<file path="src/rtl/rs_cdb_listener_if.sv">
`default_nettype none
// ============================================================================
//  Module      : rs_cdb_listener_if
//  Description : Dispatch, CDB snoop and FU issue signals of the reservation
//                station, with master (pipeline side) and slave (RS) modports.
//  Revision    : 1.0  initial release
// ============================================================================
interface rs_cdb_listener_if #(
  parameter int DEPTH  = 4,
  parameter int TAG_W  = 4,
  parameter int DATA_W = 32,
  parameter int OP_W   = 4
);
  localparam int c_cnt_w = $clog2(DEPTH + 1);

  typedef struct packed {
    logic              cdb_valid;
    logic [TAG_W-1:0]  cdb_rob_tag;
    logic [DATA_W-1:0] cdb_data;
    logic [DATA_W-1:0] cdb_store_data;
  } cdb_packed_s;

  logic               flush_i;
  logic               dispatch_valid_i;
  logic               dispatch_ready_o;
  logic [OP_W-1:0]    dispatch_op_i;
  logic [TAG_W-1:0]   dispatch_rob_tag_i;
  logic               dispatch_src1_rdy_i;
  logic [TAG_W-1:0]   dispatch_src1_tag_i;
  logic [DATA_W-1:0]  dispatch_src1_data_i;
  logic               dispatch_src2_rdy_i;
  logic [TAG_W-1:0]   dispatch_src2_tag_i;
  logic [DATA_W-1:0]  dispatch_src2_data_i;
  cdb_packed_s        cdb_i;
  logic               issue_valid_o;
  logic               issue_yumi_i;
  logic [OP_W-1:0]    issue_op_o;
  logic [TAG_W-1:0]   issue_rob_tag_o;
  logic [DATA_W-1:0]  issue_src1_o;
  logic [DATA_W-1:0]  issue_src2_o;
  logic [c_cnt_w-1:0] count_o;

  modport master (
    output flush_i, dispatch_valid_i, dispatch_op_i, dispatch_rob_tag_i,
           dispatch_src1_rdy_i, dispatch_src1_tag_i, dispatch_src1_data_i,
           dispatch_src2_rdy_i, dispatch_src2_tag_i, dispatch_src2_data_i,
           cdb_i, issue_yumi_i,
    input  dispatch_ready_o, issue_valid_o, issue_op_o, issue_rob_tag_o,
           issue_src1_o, issue_src2_o, count_o
  );

  modport slave (
    input  flush_i, dispatch_valid_i, dispatch_op_i, dispatch_rob_tag_i,
           dispatch_src1_rdy_i, dispatch_src1_tag_i, dispatch_src1_data_i,
           dispatch_src2_rdy_i, dispatch_src2_tag_i, dispatch_src2_data_i,
           cdb_i, issue_yumi_i,
    output dispatch_ready_o, issue_valid_o, issue_op_o, issue_rob_tag_o,
           issue_src1_o, issue_src2_o, count_o
  );
endinterface
`default_nettype wire

</file>
<file path="src/rtl/rs_cdb_listener.sv">
`default_nettype none
// ============================================================================
//  Module      : rs_cdb_listener
//  Description : Reservation station snooping the CDB for operand wakeup and
//                issuing the oldest fully-ready entry with valid/yumi.
//  Revision    : 1.0  initial release
// ============================================================================
module rs_cdb_listener #(
  parameter int DEPTH  = 4,
  parameter int TAG_W  = 4,
  parameter int DATA_W = 32,
  parameter int OP_W   = 4
) (
  input  wire logic         clk_i,
  input  wire logic         reset_i,
  rs_cdb_listener_if.slave  bus
);
  localparam int c_cnt_w = $clog2(DEPTH + 1);
  localparam int c_idx_w = $clog2(DEPTH);
  localparam logic [c_cnt_w-1:0] c_depth = c_cnt_w'(DEPTH);

  logic [DEPTH-1:0]  r_valid;
  logic [DEPTH-1:0]  r_s1_rdy;
  logic [DEPTH-1:0]  r_s2_rdy;
  logic [OP_W-1:0]   r_op      [DEPTH];
  logic [TAG_W-1:0]  r_rob_tag [DEPTH];
  logic [TAG_W-1:0]  r_s1_tag  [DEPTH];
  logic [TAG_W-1:0]  r_s2_tag  [DEPTH];
  logic [DATA_W-1:0] r_s1_data [DEPTH];
  logic [DATA_W-1:0] r_s2_data [DEPTH];
  // r_older[i][j] = 1 when entry i was dispatched before entry j
  logic [DEPTH-1:0]  r_older   [DEPTH];

  logic [DEPTH-1:0]   w_ready_ent;
  logic [DEPTH-1:0]   w_sel;
  logic [DEPTH-1:0]   w_valid_nxt;
  logic [c_cnt_w-1:0] w_count;
  logic [c_idx_w-1:0] w_free_idx;
  logic [OP_W-1:0]    w_issue_op;
  logic [TAG_W-1:0]   w_issue_tag;
  logic [DATA_W-1:0]  w_issue_s1;
  logic [DATA_W-1:0]  w_issue_s2;
  logic               w_disp;
  logic               w_yumi;
  logic               w_issue_valid;
  logic               w_bypass1;
  logic               w_bypass2;
  logic               w_unused_store;

  // Store data travels on the shared CDB but has no consumer here
  assign w_unused_store = ^bus.cdb_i.cdb_store_data;

  // Oldest-ready select, occupancy count, lowest free slot and issue mux
  always_comb begin
    w_ready_ent = r_valid & r_s1_rdy & r_s2_rdy;
    w_sel       = '0;
    w_count     = '0;
    w_free_idx  = '0;
    w_issue_op  = '0;
    w_issue_tag = '0;
    w_issue_s1  = '0;
    w_issue_s2  = '0;
    for (int i = 0; i < DEPTH; i++) begin
      w_sel[i] = w_ready_ent[i];
      for (int j = 0; j < DEPTH; j++) begin
        if (j != i && w_ready_ent[j] && r_older[j][i]) w_sel[i] = 1'b0;
      end
    end
    for (int i = 0; i < DEPTH; i++) begin
      w_count = w_count + c_cnt_w'(r_valid[i]);
      if (w_sel[i]) begin
        w_issue_op  = w_issue_op  | r_op[i];
        w_issue_tag = w_issue_tag | r_rob_tag[i];
        w_issue_s1  = w_issue_s1  | r_s1_data[i];
        w_issue_s2  = w_issue_s2  | r_s2_data[i];
      end
    end
    for (int i = DEPTH - 1; i >= 0; i--) begin
      if (!r_valid[i]) w_free_idx = c_idx_w'(i);
    end
  end

  assign w_issue_valid = (|w_ready_ent) & ~bus.flush_i;
  assign w_disp        = bus.dispatch_valid_i & (w_count < c_depth) & ~bus.flush_i;
  assign w_yumi        = bus.issue_yumi_i & w_issue_valid;
  assign w_bypass1     = bus.cdb_i.cdb_valid & (bus.dispatch_src1_tag_i == bus.cdb_i.cdb_rob_tag);
  assign w_bypass2     = bus.cdb_i.cdb_valid & (bus.dispatch_src2_tag_i == bus.cdb_i.cdb_rob_tag);

  // Next valid vector: remove the issued entry, add the dispatched one
  always_comb begin
    w_valid_nxt = r_valid;
    if (w_yumi) w_valid_nxt = w_valid_nxt & ~w_sel;
    if (w_disp) w_valid_nxt[w_free_idx] = 1'b1;
  end

  // Entry storage: flush/issue/dispatch bookkeeping, CDB wakeup, age matrix
  always_ff @(posedge clk_i or negedge reset_i) begin
    if (!reset_i) begin
      r_valid  <= '0;
      r_s1_rdy <= '0;
      r_s2_rdy <= '0;
      for (int i = 0; i < DEPTH; i++) begin
        r_op[i]      <= '0;
        r_rob_tag[i] <= '0;
        r_s1_tag[i]  <= '0;
        r_s2_tag[i]  <= '0;
        r_s1_data[i] <= '0;
        r_s2_data[i] <= '0;
        r_older[i]   <= '0;
      end
    end else if (bus.flush_i) begin
      r_valid <= '0;
    end else begin
      r_valid <= w_valid_nxt;
      for (int i = 0; i < DEPTH; i++) begin
        if (bus.cdb_i.cdb_valid && r_valid[i]) begin
          if (!r_s1_rdy[i] && r_s1_tag[i] == bus.cdb_i.cdb_rob_tag) begin
            r_s1_rdy[i]  <= 1'b1;
            r_s1_data[i] <= bus.cdb_i.cdb_data;
          end
          if (!r_s2_rdy[i] && r_s2_tag[i] == bus.cdb_i.cdb_rob_tag) begin
            r_s2_rdy[i]  <= 1'b1;
            r_s2_data[i] <= bus.cdb_i.cdb_data;
          end
        end
      end
      if (w_disp) begin
        r_op[w_free_idx]      <= bus.dispatch_op_i;
        r_rob_tag[w_free_idx] <= bus.dispatch_rob_tag_i;
        r_s1_tag[w_free_idx]  <= bus.dispatch_src1_tag_i;
        r_s2_tag[w_free_idx]  <= bus.dispatch_src2_tag_i;
        // A waiting source whose producer is on the CDB right now is captured here
        r_s1_rdy[w_free_idx]  <= bus.dispatch_src1_rdy_i | w_bypass1;
        r_s2_rdy[w_free_idx]  <= bus.dispatch_src2_rdy_i | w_bypass2;
        r_s1_data[w_free_idx] <= bus.dispatch_src1_rdy_i ? bus.dispatch_src1_data_i
                               : (w_bypass1 ? bus.cdb_i.cdb_data : '0);
        r_s2_data[w_free_idx] <= bus.dispatch_src2_rdy_i ? bus.dispatch_src2_data_i
                               : (w_bypass2 ? bus.cdb_i.cdb_data : '0);
        // The new entry is younger than every currently valid entry
        r_older[w_free_idx] <= '0;
        for (int j = 0; j < DEPTH; j++) begin
          r_older[j][w_free_idx] <= r_valid[j];
        end
      end
    end
  end

  assign bus.dispatch_ready_o = (w_count < c_depth);
  assign bus.issue_valid_o    = w_issue_valid;
  assign bus.issue_op_o       = w_issue_op;
  assign bus.issue_rob_tag_o  = w_issue_tag;
  assign bus.issue_src1_o     = w_issue_s1;
  assign bus.issue_src2_o     = w_issue_s2;
  assign bus.count_o          = w_count;

endmodule
`default_nettype wire

</file>
<file path="src/flat_wrapper.sv">
// flat-port wrapper written by rule: the top's interface ports become plain ports
module rs_cdb_listener_flat 
#(
  parameter int DEPTH  = 4,
  parameter int TAG_W  = 4,
  parameter int DATA_W = 32,
  parameter int OP_W   = 4
)
  (clk_i, reset_i, bus_flush_i, bus_dispatch_valid_i, bus_dispatch_op_i, bus_dispatch_rob_tag_i, bus_dispatch_src1_rdy_i, bus_dispatch_src1_tag_i, bus_dispatch_src1_data_i, bus_dispatch_src2_rdy_i, bus_dispatch_src2_tag_i, bus_dispatch_src2_data_i, bus_cdb_i, bus_issue_yumi_i, bus_dispatch_ready_o, bus_issue_valid_o, bus_issue_op_o, bus_issue_rob_tag_o, bus_issue_src1_o, bus_issue_src2_o, bus_count_o);
  rs_cdb_listener_if #(.DEPTH(DEPTH), .TAG_W(TAG_W), .DATA_W(DATA_W), .OP_W(OP_W)) bus_i ();
  input  wire logic clk_i;
  input  wire logic reset_i;
  input wire logic [$bits(bus_i.flush_i)-1:0] bus_flush_i;
  input wire logic [$bits(bus_i.dispatch_valid_i)-1:0] bus_dispatch_valid_i;
  input wire logic [$bits(bus_i.dispatch_op_i)-1:0] bus_dispatch_op_i;
  input wire logic [$bits(bus_i.dispatch_rob_tag_i)-1:0] bus_dispatch_rob_tag_i;
  input wire logic [$bits(bus_i.dispatch_src1_rdy_i)-1:0] bus_dispatch_src1_rdy_i;
  input wire logic [$bits(bus_i.dispatch_src1_tag_i)-1:0] bus_dispatch_src1_tag_i;
  input wire logic [$bits(bus_i.dispatch_src1_data_i)-1:0] bus_dispatch_src1_data_i;
  input wire logic [$bits(bus_i.dispatch_src2_rdy_i)-1:0] bus_dispatch_src2_rdy_i;
  input wire logic [$bits(bus_i.dispatch_src2_tag_i)-1:0] bus_dispatch_src2_tag_i;
  input wire logic [$bits(bus_i.dispatch_src2_data_i)-1:0] bus_dispatch_src2_data_i;
  input wire logic [$bits(bus_i.cdb_i)-1:0] bus_cdb_i;
  input wire logic [$bits(bus_i.issue_yumi_i)-1:0] bus_issue_yumi_i;
  output wire logic [$bits(bus_i.dispatch_ready_o)-1:0] bus_dispatch_ready_o;
  output wire logic [$bits(bus_i.issue_valid_o)-1:0] bus_issue_valid_o;
  output wire logic [$bits(bus_i.issue_op_o)-1:0] bus_issue_op_o;
  output wire logic [$bits(bus_i.issue_rob_tag_o)-1:0] bus_issue_rob_tag_o;
  output wire logic [$bits(bus_i.issue_src1_o)-1:0] bus_issue_src1_o;
  output wire logic [$bits(bus_i.issue_src2_o)-1:0] bus_issue_src2_o;
  output wire logic [$bits(bus_i.count_o)-1:0] bus_count_o;
  assign bus_i.flush_i = bus_flush_i;
  assign bus_i.dispatch_valid_i = bus_dispatch_valid_i;
  assign bus_i.dispatch_op_i = bus_dispatch_op_i;
  assign bus_i.dispatch_rob_tag_i = bus_dispatch_rob_tag_i;
  assign bus_i.dispatch_src1_rdy_i = bus_dispatch_src1_rdy_i;
  assign bus_i.dispatch_src1_tag_i = bus_dispatch_src1_tag_i;
  assign bus_i.dispatch_src1_data_i = bus_dispatch_src1_data_i;
  assign bus_i.dispatch_src2_rdy_i = bus_dispatch_src2_rdy_i;
  assign bus_i.dispatch_src2_tag_i = bus_dispatch_src2_tag_i;
  assign bus_i.dispatch_src2_data_i = bus_dispatch_src2_data_i;
  assign bus_i.cdb_i = bus_cdb_i;
  assign bus_i.issue_yumi_i = bus_issue_yumi_i;
  assign bus_dispatch_ready_o = bus_i.dispatch_ready_o;
  assign bus_issue_valid_o = bus_i.issue_valid_o;
  assign bus_issue_op_o = bus_i.issue_op_o;
  assign bus_issue_rob_tag_o = bus_i.issue_rob_tag_o;
  assign bus_issue_src1_o = bus_i.issue_src1_o;
  assign bus_issue_src2_o = bus_i.issue_src2_o;
  assign bus_count_o = bus_i.count_o;
  rs_cdb_listener #(.DEPTH(DEPTH), .TAG_W(TAG_W), .DATA_W(DATA_W), .OP_W(OP_W)) u_core (.clk_i(clk_i), .reset_i(reset_i), .bus(bus_i));
endmodule
</file>
<file path="config.mk">
export PLATFORM = ihp-sg13g2
export DESIGN_NAME = rs_cdb_listener_flat
export DESIGN_NICKNAME = d
export VERILOG_FILES = /design/src/rtl/rs_cdb_listener_if.sv /design/src/rtl/rs_cdb_listener.sv /design/src/flat_wrapper.sv
export SDC_FILE = /design/constraint.sdc
export NUM_CORES = 1
export LEC_CHECK = 0
export BUFFER_PORTS_ARGS = -buffer_cell sg13g2_buf_2
export CAP_MARGIN = 25
export CORE_MARGIN = 20
export CORE_UTILIZATION = 57
export CTS_CLUSTER_DIAMETER = 120
export DETAILED_ROUTE_END_ITERATION = 8
export PLACE_DENSITY_LB_ADDON = 0.15
export SLEW_MARGIN = 20
export SYNTH_ARGS = -nofsm -noshare
export SYNTH_HDL_FRONTEND = slang
export SYNTH_SLANG_ARGS = --single-unit
export TNS_END_PERCENT = 50
</file>
<file path="constraint.sdc">
create_clock -name clk_i -period 3.4 [get_ports clk_i]
set_input_delay 0.85 -clock clk_i [delete_from_list [all_inputs] [get_ports clk_i]]
set_output_delay 0.85 -clock clk_i [all_outputs]
set_load 0.005 [all_outputs]
</file>
==> metrics.txt, run 1 <==
Mean Syn Cell Area around 19 um2; number of I/O port buffers 200; maxcap violations 0; Root Driver buf_8; Worst setup EP type primary output; Yosys top cell by area dfrbpq_1; Final Max Tran Viols 0; nets between 2000 and 2500; HP Class reg2reg; WS Path Type reg2out; Overall Power 11200 uW; reg2reg path depth 10; Post-Syn Instances 1911; crit path time final 3.10 ns; post-cts sizing count 0; Peak Freq approximately 320 MHz; io pins 233; CTS clk-pin slew, worst paths approximately 0.030 ns; post-synth top area share ~48%; share of layout cells above drive strength 1 between 20% and 30%; Final ANT Viol Nets 0; Worst Tran Pin Value 0.800 ns; final core utilization 60.7%; ranking of synthesized cells by area dfrbpq_1 (48%), a22oi_1 (8.6%), a21oi_2 (7.5%); gr ovfl total 0; Post-DP HPWL approximately 62000 um; Setup Viol. Count Final 0; Post-synth top cells dfrbpq_1 (344), a22oi_1 (282), a21oi_2 (184); Synth Flop Type dfrbpq_1; largest family of logic cells by synthesized area compound AO/OA/AOI/OAI gates; Vias about 16000; post-synthesis compound-gate area fraction approximately a quarter; Area growth syn-to-layout 4.69%; # hold bufs at CTS 0; die area 0.0838 mm2; routed len/inst 37.4 um; placement row count between 60 and 70; initial antenna violation count 0; Worst Skew slightly below 0.009 ns; register bit total from synthesis approximately 340; Well Taps 0; Iter 0 DRT Violations roughly 1000; First-pass DRT Iterations 5; Synthesis Warnings 1; CTS Buffer Depth 3; number of hold violations in the final report 0; Post-CTS Setup Inserts 0; GRT Util Overall between 10% and 20%; Mapped Nets a little over 2000; initial core utilization a little under 60%; Yosys cell types 32; setup tns final 0 ns; number of diodes 0; DRC viols 0; register area share after synthesis a little under half; post-synthesis simple-gate area fraction roughly 7.1%; CTS HTree Levels 3; routed vias/inst 7.28; count leader, synth dfrbpq_1; first-pass GRT wire length 122000 um; Hold Path Depth 2; worst-path fanout max 8; max-fanout violation count 0; Skew-Pair Late Insertion Delay between 0.3 and 0.4 ns; status finished clean; final WL 81600 um; die width roughly 290 um; Die Y around 290 um; Final period util around 91%; multiplexer share of the synthesized area 3.27%; core area 0.0612 mm2; Worst IR Drop VDD 4.00 mV; clock sink count between 300 and 400; largest net degree at the start of global routing 9; WP data arrival 2.25 ns; GPL Wtd Cong ~0.53; unrepaired setup endpoints after global routing false; vias in the first global route between 15000 and 20000; Slew headroom 68.1%; Pwr Density a little over 300 mW/mm2; Hold Slack approximately 0.29 ns; Worst Path Required about 2.6 ns; CTS tree built; Leakage 1.76 uW; type of origin of the critical path flip-flop; CTS Buf Count 52; synthesized area between 0.03 and 0.04 mm2; xor/xnor share of the synthesized area between 1.5 and 2%
logic make-up (layout without fill, tap and decap cells):
group	Yosys count	count (layout)
multiplexers	64	64
XOR/XNOR	41	41
flip-flops	344	344
AO/OA/AOI/OAI	697	697
AND/OR/NAND/NOR	301	301
buffers and inverters	464	737
path summary, 6_finish.rpt:
check	start	to	slack, ns
setup reg to reg	u_core.r_valid[1]	u_core.r_s2_data[50]	1.20
max in group asynchronous	reset_i	u_core.r_older[8]	1.69
setup / recovery	u_core.r_valid[1]	bus_issue_src1_o[4]	0.30
hold / removal	u_core.r_older[4]	u_core.r_older[4]	0.29
hold reg to reg	u_core.r_older[4]	u_core.r_older[4]	0.29
min in group asynchronous	reset_i	u_core.r_s2_data[86]	0.94
routing by layer:
| layer | wire [um] | GRT usage [%] | part of all wire, % |
|---|---|---|---|
| Metal2 | 39700 | 29.4 | 49 |
| Metal3 | 38200 | 20.5 | 47 |
| Metal4 | 3610 | 0.326 | 4.4 |
| Metal5 | 65 | 0 | 0.080 |
worst max-delay path: stages (launching register included):
cell      delay, ns
dfrbpq_1       0.23
and3_1         0.16
a221oi_1       0.67
buf_2          0.33
buf_1          0.25
a22oi_1        0.12
nand2_1        0.06
buf_2          0.09
flip-flops by register name (all words and copies together) (netlist names):
signal / flops
u_core.r_s2_tag: 16
u_core.r_s2_data: 128
u_core.r_s2_rdy: 4
u_core.r_older: 12
u_core.r_rob_tag: 16
u_core.r_s1_data: 128
u_core.r_op: 16
u_core.r_s1_rdy: 4
u_core.r_s1_tag: 16
u_core.r_valid: 4
where the power goes:
part,total [uW],internal [uW],switching (uW)
sequential,6580,6300,275
combinational,1220,536,688
clock,3440,2230,1210
layout by cell type (no fill, tap or decap), types with 7 or more instances in the layout:
cell type	n
buf_8	10
a221oi_1	131
buf_2	224
a22oi_1	282
mux2_1	64
dfrbpq_1	344
nand2b_1	11
nor4_1	7
and2_1	64
nand2_1	80
buf_16	48
a21oi_2	184
and3_1	7
inv_1	173
nor2_1	101
buf_1	278
o21ai_1	70
a21oi_1	27
xnor2_1	8
xor2_1	33
cell type report:
cell class / instances / area [um2]
Inverter: 173 / 942
Clock buffer: 57 / 2390
Sequential cell: 344 / 16900
Timing Repair Buffer: 507 / 4130
Fill cell: 3110 / 24100
Multi-Input combinational cell: 1103 / 12800
through the flow:
| stage | worst slack [ns] | cell area (um2) | instances |
|---|---|---|---|
| final | 0.304 | 37100 | 2184 |
| after global routing | 0.170 | 37100 | 2184 |
| after CTS | 0.311 | 37100 | 2184 |
| after detailed placement | 0.540 | 34800 | 2127 |
| after global placement | 0.578 | 34800 | 2127 |
| after floorplan | 1.57 | 35500 | 1911 |
Power figures use the tool's default switching activity.
==> inputs of run 2 (changes only) <==
--- a/config.mk
+++ b/config.mk
@@ -5,6 +5,7 @@
 export SDC_FILE = /design/constraint.sdc
 export NUM_CORES = 1
 export LEC_CHECK = 0
+export ABC_AREA = 1
 export BUFFER_PORTS_ARGS = -buffer_cell sg13g2_buf_2
 export CAP_MARGIN = 25
 export CORE_MARGIN = 20
==> constraint.sdc (replaced) <==
create_clock -name clk_i -period 3.4 [get_ports clk_i]
set_input_delay 0.85 -clock clk_i [delete_from_list [all_inputs] [get_ports clk_i]]
set_output_delay 0.85 -clock clk_i [all_outputs]
set_load 0.02 [all_outputs]
==> run 2 against run 1 <==
Critical path type unchanged; largest power group unchanged; largest cell class is now multi-input gates; cell count rose by 40%; register-to-register slack improved by 0.05 ns; via count rose by 31%; cell area rose by 12%.
==> metrics.txt, run 2 <==
register bit total from synthesis 344 (unchanged); Worst IR Drop VDD 7.62 mV (was 4.00 mV); routed len/inst 33.2 um (was 37.4 um); die area 0.0903 mm2 (was 0.0838 mm2); ranking of synthesized cells by area dfrbpq_1 (44%), a21oi_1 (13%), nor2_1 (6.6%) (was dfrbpq_1 (48%), a22oi_1 (8.6%), a21oi_2 (7.5%)); share of layout cells above drive strength 1 11.6% (was 21.8%); Post-Syn Instances 2713 (was 1911); Peak Freq 318 MHz (was 323 MHz); Worst Tran Pin Value 0.442 ns (was 0.800 ns); biggest regs u_core.r_s1_data x128, u_core.r_s2_data x128 (unchanged); Area growth syn-to-layout 7.86% (was 4.69%); max-fanout violation count 0 (unchanged); Worst setup EP type primary output (unchanged); clock sink count 344 (unchanged); register area share after synthesis 43.6% (was 47.5%); number of I/O port buffers 200 (unchanged); Post-synth top cells a21oi_1 (557), nor2_1 (350), dfrbpq_1 (344) (was dfrbpq_1 (344), a22oi_1 (282), a21oi_2 (184)); Bufs and invs on worst path 3 (unchanged); Root Driver buf_8 (unchanged); post-cts sizing count 0 (unchanged); GPL Wtd Cong 0.516 (was 0.534); CP top delay family simple AND/OR/NAND/NOR gates (was compound AO/OA/AOI/OAI gates); maxcap violations 0 (unchanged); post-synth top area share 43.6% (was 47.5%); Mapped Nets 2869 (was 2067); Max stage delay on crit path 0.35 ns (was 0.67 ns); Vias 20771 (was 15897); cell at the slowest stage of the critical path buf_1 (was a221oi_1); Iter 0 DRT Violations 1597 (was 990); Yosys top cell by area dfrbpq_1 (unchanged); Final ANT Viol Nets 0 (unchanged); Yosys cell types 29 (was 32); worst-path cell chain nand3_1, nor2b_1, nor2_1, nand3b_1, buf_1, buf_1, nor2b_1, a21oi_1, nand2_1, buf_2 (was and3_1, a221oi_1, buf_2, buf_1, a22oi_1, nand2_1, buf_2); status finished clean (unchanged); crit path time final 3.14 ns (was 3.10 ns); Overall Power 12300 uW (was 11200 uW); final WL 102000 um (was 81600 um); Final period util 92.4% (was 91.1%); unrepaired setup endpoints after global routing false (unchanged); Leakage 1.77 uW (was 1.76 uW); Final Instance Area 0.0417 mm2 (was 0.0371 mm2); io pins 233 (unchanged); synthesized area 0.0387 mm2 (was 0.0355 mm2); DRC viols 0 (unchanged); gr ovfl total 0 (unchanged); first-pass GRT wire length 152000 um (was 122000 um); core area 0.0669 mm2 (was 0.0612 mm2); CTS Buf Count 52 (unchanged); placed cell areas 0.0393 mm2 (was 0.0348 mm2); WP data arrival 2.29 ns (was 2.25 ns); GRT Util Overall 14.4% (was 12.3%); number of diodes 0 (unchanged); CTS Buffer Depth 3 (unchanged); Hold Slack 0.280 ns (was 0.291 ns); HP Class reg2reg (unchanged); Post-CTS Setup Inserts 0 (unchanged); initial core utilization 57.9% (was 58.0%); # hold bufs at CTS 0 (unchanged); count leader, synth a21oi_1 (was dfrbpq_1); vias in the first global route 20524 (was 16302); Metal2 WL 48100 um (was 39700 um); number of hold violations in the final report 0 (unchanged); Final Max Tran Viols 0 (unchanged); setup tns final 0 ns (unchanged); CTS tree built (unchanged); initial antenna violation count 0 (unchanged); Metal4 wire length 5980 um (was 3610 um); Synth Flop Type dfrbpq_1 (unchanged); Pwr Density 295 mW/mm2 (was 303 mW/mm2); nets 3215 (was 2337); Setup Viol. Count Final 0 (unchanged); Post-DP HPWL 79600 um (was 61800 um); commonest non-fill, non-tap cells in the layout a21oi_1 (557), buf_1 (374), nor2_1 (350), dfrbpq_1 (344), nand3_1 (272) (was dfrbpq_1 (344), a22oi_1 (282), buf_1 (278), buf_2 (224), a21oi_2 (184)); pre-CTS setup slack 0.617 ns (was 0.540 ns); die width 301 um (was 289 um); Die Y 301 um (was 289 um); commonest non-fill, non-tap cell in the layout a21oi_1 (was dfrbpq_1); routed vias/inst 6.78 (was 7.28); Worst Skew 0.00627 ns (was 0.00866 ns); Synthesis Warnings 1 (unchanged); Slew headroom 82.4% (was 68.1%); Skew-Pair Late Insertion Delay 0.32 ns (was 0.33 ns); worst setup margin 0.258 ns (was 0.304 ns); worst-path fanout max 8 (unchanged); type of origin of the critical path flip-flop (unchanged); Mean Syn Cell Area 14.3 um2 (was 18.6 um2); placement row count 68 (was 65); WL Metal3 47500 um (was 38200 um); First-pass DRT Iterations 4 (was 5); WS Path Type reg2out (unchanged); largest net degree at the start of global routing 9 (unchanged); Worst Path Required 2.55 ns (about the same); Well Taps 0 (unchanged); CTS HTree Levels 3 (unchanged); CTS clk-pin slew, worst paths 0.03 ns (about the same)
-- run 2: cell count changes after synthesis, sizes merged, moves of 144 or more --
cell | previous run | this run
nand2 | 80 | 226
nor3 | 6 | 172
nor2 | 104 | 389
nor2b | 1 | 145
a22oi | 282 | 58
a21oi | 211 | 561
nand3 | 4 | 272
-- run 2: worst min-delay path: cells and delay by family, from the launching register on --
family,cells,cell delay [ns]
compound gates,2,0.07
flops,1,0.17
-- run 2: final timing paths --
kind	depth (start not counted)	slack (ns)	endpoint	start
max in group asynchronous	5	1.65	u_core.r_s2_data[74]	reset_i
setup / recovery	10	0.26	bus_issue_src1_o[11]	u_core.r_valid[0]
hold / removal	2	0.28	u_core.r_s2_data[103]	u_core.r_s2_data[103]
min in group asynchronous	2	0.92	u_core.r_s1_data[11]	reset_i
hold reg to reg	2	0.28	u_core.r_s2_data[103]	u_core.r_s2_data[103]
setup reg to reg	12	1.25	u_core.r_s2_data[3]	u_core.r_valid[0]
-- run 2: routing by layer --
layer | global-route usage (%) | vias to the layer above | part of all wire, %
Metal1 | - | 10065 | -
Metal5 | 0.0801 | - | 0.21
Metal2 | 33.5 | 9787 | 47
Metal3 | 24.2 | 909 | 47
Metal4 | 0.771 | 10 | 5.9
-- run 2: cells by family after synthesis --
logic type / count (synthesis) / share of synthesized area, %
AND/OR/NAND/NOR: 1209 / 26.0
AO/OA/AOI/OAI: 716 / 17.1
buffers and inverters: 419 / 12.4
flip-flops: 344 / 43.6
XOR/XNOR: 25 / 0.938
-- run 2: cell type report --
class                      count  area, um2
fill                        3692      25100
multi-input combinational   1950      17000
sequential                   344      16900
timing repair buffer         600       4780
clock buffer                  57       2390
inverter                     111        677
-- run 2: where the power goes --
group | switching, uW | internal (uW) | total (uW)
Clock | 1230 | 2230 | 3460
Sequential | 347 | 6770 | 7120
Combinational | 990 | 743 | 1730
Total | 2560 | 9750 | 12300
-- run 2: per-stage QoR --
step	std cells	utilization, %
after global routing	3062	62.4
after floorplan	2713	-
after global placement	3005	58.8
after CTS	3062	62.4
final	3062	62.4
after detailed placement	3005	58.8
==> inputs of run 3 (changes only) <==
--- a/config.mk
+++ b/config.mk
@@ -8,8 +8,10 @@
 export ABC_AREA = 1
 export BUFFER_PORTS_ARGS = -buffer_cell sg13g2_buf_2
 export CAP_MARGIN = 25
+export CELL_PAD_IN_SITES_DETAIL_PLACEMENT = 0
+export CELL_PAD_IN_SITES_GLOBAL_PLACEMENT = 1
 export CORE_MARGIN = 20
-export CORE_UTILIZATION = 57
+export CORE_UTILIZATION = 51
 export CTS_CLUSTER_DIAMETER = 120
 export DETAILED_ROUTE_END_ITERATION = 8
 export PLACE_DENSITY_LB_ADDON = 0.15
==> constraint.sdc (replaced) <==
create_clock -name clk_i -period 3.4 [get_ports clk_i]
set_input_delay 0 -clock clk_i [delete_from_list [all_inputs] [get_ports clk_i]]
set_output_delay 0 -clock clk_i [all_outputs]
set_load 0.02 [all_outputs]
==> run 3 against run 2 <==
Cell area grew 1.0%; via count shrank 0.25%; core utilization shrank 6.1 points; worst setup slack gained 0.53 ns; register-to-register slack lost 0.22 ns; global-route usage shrank 0.77 points; highest routed layer unchanged.
==> metrics.txt, run 3 (synthesis gave the netlist of run 2 again) <==
Pwr Density 293 mW/mm2 (was 295 mW/mm2); P_int 9770 uW (was 9750 uW); number of I/O port buffers 200 (unchanged); CP top delay family buffers and inverters (was simple AND/OR/NAND/NOR gates); GRT Util Overall 13.6% (was 14.4%); First-pass DRT Iterations 5 (was 4); gr ovfl total 0 (unchanged); worst-path cell chain nand3_1, nor2_1, nor2_1, nand3b_1, buf_1, buf_1, buf_1, nor2b_1, a21oi_1, nand2_1, buf_2 (was nand3_1, nor2b_1, nor2_1, nand3b_1, buf_1, buf_1, nor2b_1, a21oi_1, nand2_1, buf_2); cell at the slowest stage of the critical path buf_1 (unchanged); DRC viols 0 (unchanged); Sw Share 20.9% (was 20.8%); Worst Tran Pin Value 0.709 ns (was 0.442 ns); Worst setup EP type primary output (unchanged); Die Y 315 um (was 301 um); WS Path Type reg2out (unchanged); type of origin of the critical path flip-flop (unchanged); worst-path fanout max 8 (unchanged); status finished clean (unchanged); net switching power figure 2580 uW (was 2560 uW); commonest non-fill, non-tap cell in the layout a21oi_1 (unchanged); final non-filler cell total 3073 (was 3062); number of diodes 0 (unchanged); Max stage delay on crit path 0.33 ns (was 0.35 ns); clock share of power 28.1% (about the same); Slew headroom 71.7% (was 82.4%); placed cell count 2972 (was 3005); biggest regs u_core.r_s1_data x128, u_core.r_s2_data x128 (unchanged); Well Taps 0 (unchanged); routed vias/inst 6.74 (was 6.78); die area 0.0995 mm2 (was 0.0903 mm2); vias in the first global route 20815 (was 20524); initial core utilization 51.7% (was 57.9%); number of hold violations in the final report 0 (unchanged); CTS clk-pin slew, worst paths 0.03 ns (about the same); CTS HTree Levels 3 (unchanged); share of layout cells above drive strength 1 11.0% (was 11.6%); post-cts sizing count 0 (unchanged); crit path time final 2.61 ns (was 3.14 ns); Vias 20719 (was 20771); CTS Buffer Depth 3 (unchanged); GPL Wtd Cong 0.510 (was 0.516); Post-DP HPWL 81200 um (was 79600 um); WP data arrival 2.61 ns (was 2.29 ns); first-pass GRT wire length 157000 um (was 152000 um); nets 3226 (was 3215); CTS tree built (unchanged); initial antenna violation count 0 (unchanged); Final ANT Viol Nets 0 (unchanged); final WL 106000 um (was 102000 um); Iter 0 DRT Violations 1293 (was 1597); Bufs and invs on worst path 4 (was 3); die width 315 um (was 301 um); maxcap violations 0 (unchanged); Final period util 76.8% (was 92.4%); setup tns final 0 ns (unchanged); Worst IR Drop VDD 5.98 mV (was 7.62 mV); Worst Path Required 3.40 ns (was 2.55 ns); routed len/inst 34.5 um (was 33.2 um); Hold Slack 0.0362 ns (was 0.280 ns); Peak Freq 383 MHz (was 318 MHz); Setup Viol. Count Final 0 (unchanged); Area growth syn-to-layout 8.99% (was 7.86%); placement row count 72 (was 68); Reg power frac 57.6% (was 57.8%); HP Class in2reg (was reg2reg); max-fanout violation count 0 (unchanged); Root Driver buf_8 (unchanged); core area 0.0749 mm2 (was 0.0669 mm2); Final Max Tran Viols 0 (unchanged); Combinational Power Share 14.3% (was 14.1%); unrepaired setup endpoints after global routing false (unchanged); Skew-Pair Late Insertion Delay 0.34 ns (was 0.32 ns); CP dominant cell by count buf_1; CTS Buf Count 52 (unchanged); largest net degree at the start of global routing 9 (unchanged); commonest non-fill, non-tap cells in the layout a21oi_1 (557), buf_1 (358), nor2_1 (350), dfrbpq_1 (344), nand3_1 (272) (was a21oi_1 (557), buf_1 (374), nor2_1 (350), dfrbpq_1 (344), nand3_1 (272)); clock sink count 344 (unchanged); Leakage 2.26 uW (was 1.77 uW); Worst Skew 0.0154 ns (was 0.00627 ns); io pins 233 (unchanged)
## run 3: worst paths after layout
kind	start	end	slack (ns)	depth (start not counted)
hold / removal	bus_dispatch_src1_data_i[9]	u_core.r_s1_data[73]	0.04	5
max in group asynchronous	reset_i	u_core.r_s2_data[44]	2.30	6
min in group asynchronous	reset_i	u_core.r_s1_data[81]	0.09	2
setup / recovery	u_core.r_valid[0]	bus_issue_src1_o[20]	0.79	11
hold reg to reg	u_core.r_s2_data[112]	u_core.r_s2_data[112]	0.28	2
setup reg to reg	u_core.r_valid[2]	u_core.r_s2_data[32]	1.03	9
## run 3: cell type report
class | instances | area (um2)
fillers | 4292 | 32700
flip-flops and latches | 344 | 16900
clock buffers | 57 | 2390
multi-input cells | 1950 | 17000
inverters | 111 | 677
repair buffers | 611 | 5210
## run 3: stage by stage
step	area [um2]	setup WS (ns)	total power, uW	util (%)
2_1_floorplan	38700	2.23	8260	-
6_report	42200	0.789	12400	56.3
3_3_place_gp	39100	1.05	8790	52.2
5_1_grt	42200	0.534	12800	56.3
3_5_place_dp	39100	1.04	8850	52.2
4_1_cts	42200	0.757	12300	56.3
## run 3: worst reg2reg max path, stage by stage (launching register included)
cell and delay (ns):
dfrbpq_1 0.27, nand2_1 0.10, nor3_1 0.13, nand3_1 0.11, nor2b_1 0.55, nor2_2 0.38, buf_2 0.24, buf_1 0.26
nor2_1 0.11, a21oi_1 0.08
## run 3: metal layers
layer / global-route usage, % / up-vias / wire, um
Metal5: 0 / - / 128
Metal4: 0.520 / 14 / 5550
Metal3: 23.3 / 743 / 49600
Metal2: 31.5 / 9881 / 50600
Metal1: - / 10081 / -
## run 3: what timing repair did
| item | in CTS | in global routing |
|---|---|---|
| hold buffers | 44 | 0 |
| hold endpoints to repair | 113 | 0 |
| setup buffers | 0 | 0 |
## run 3: power groups by stage
stage	clock network (uW)	logic (uW)	registers, uW
2_1_floorplan	0	1230	7030
3_3_place_gp	0	1660	7130
3_5_place_dp	0	1710	7140
4_1_cts	3470	1750	7110
5_1_grt	3620	1960	7170
6_report	3480	1760	7120
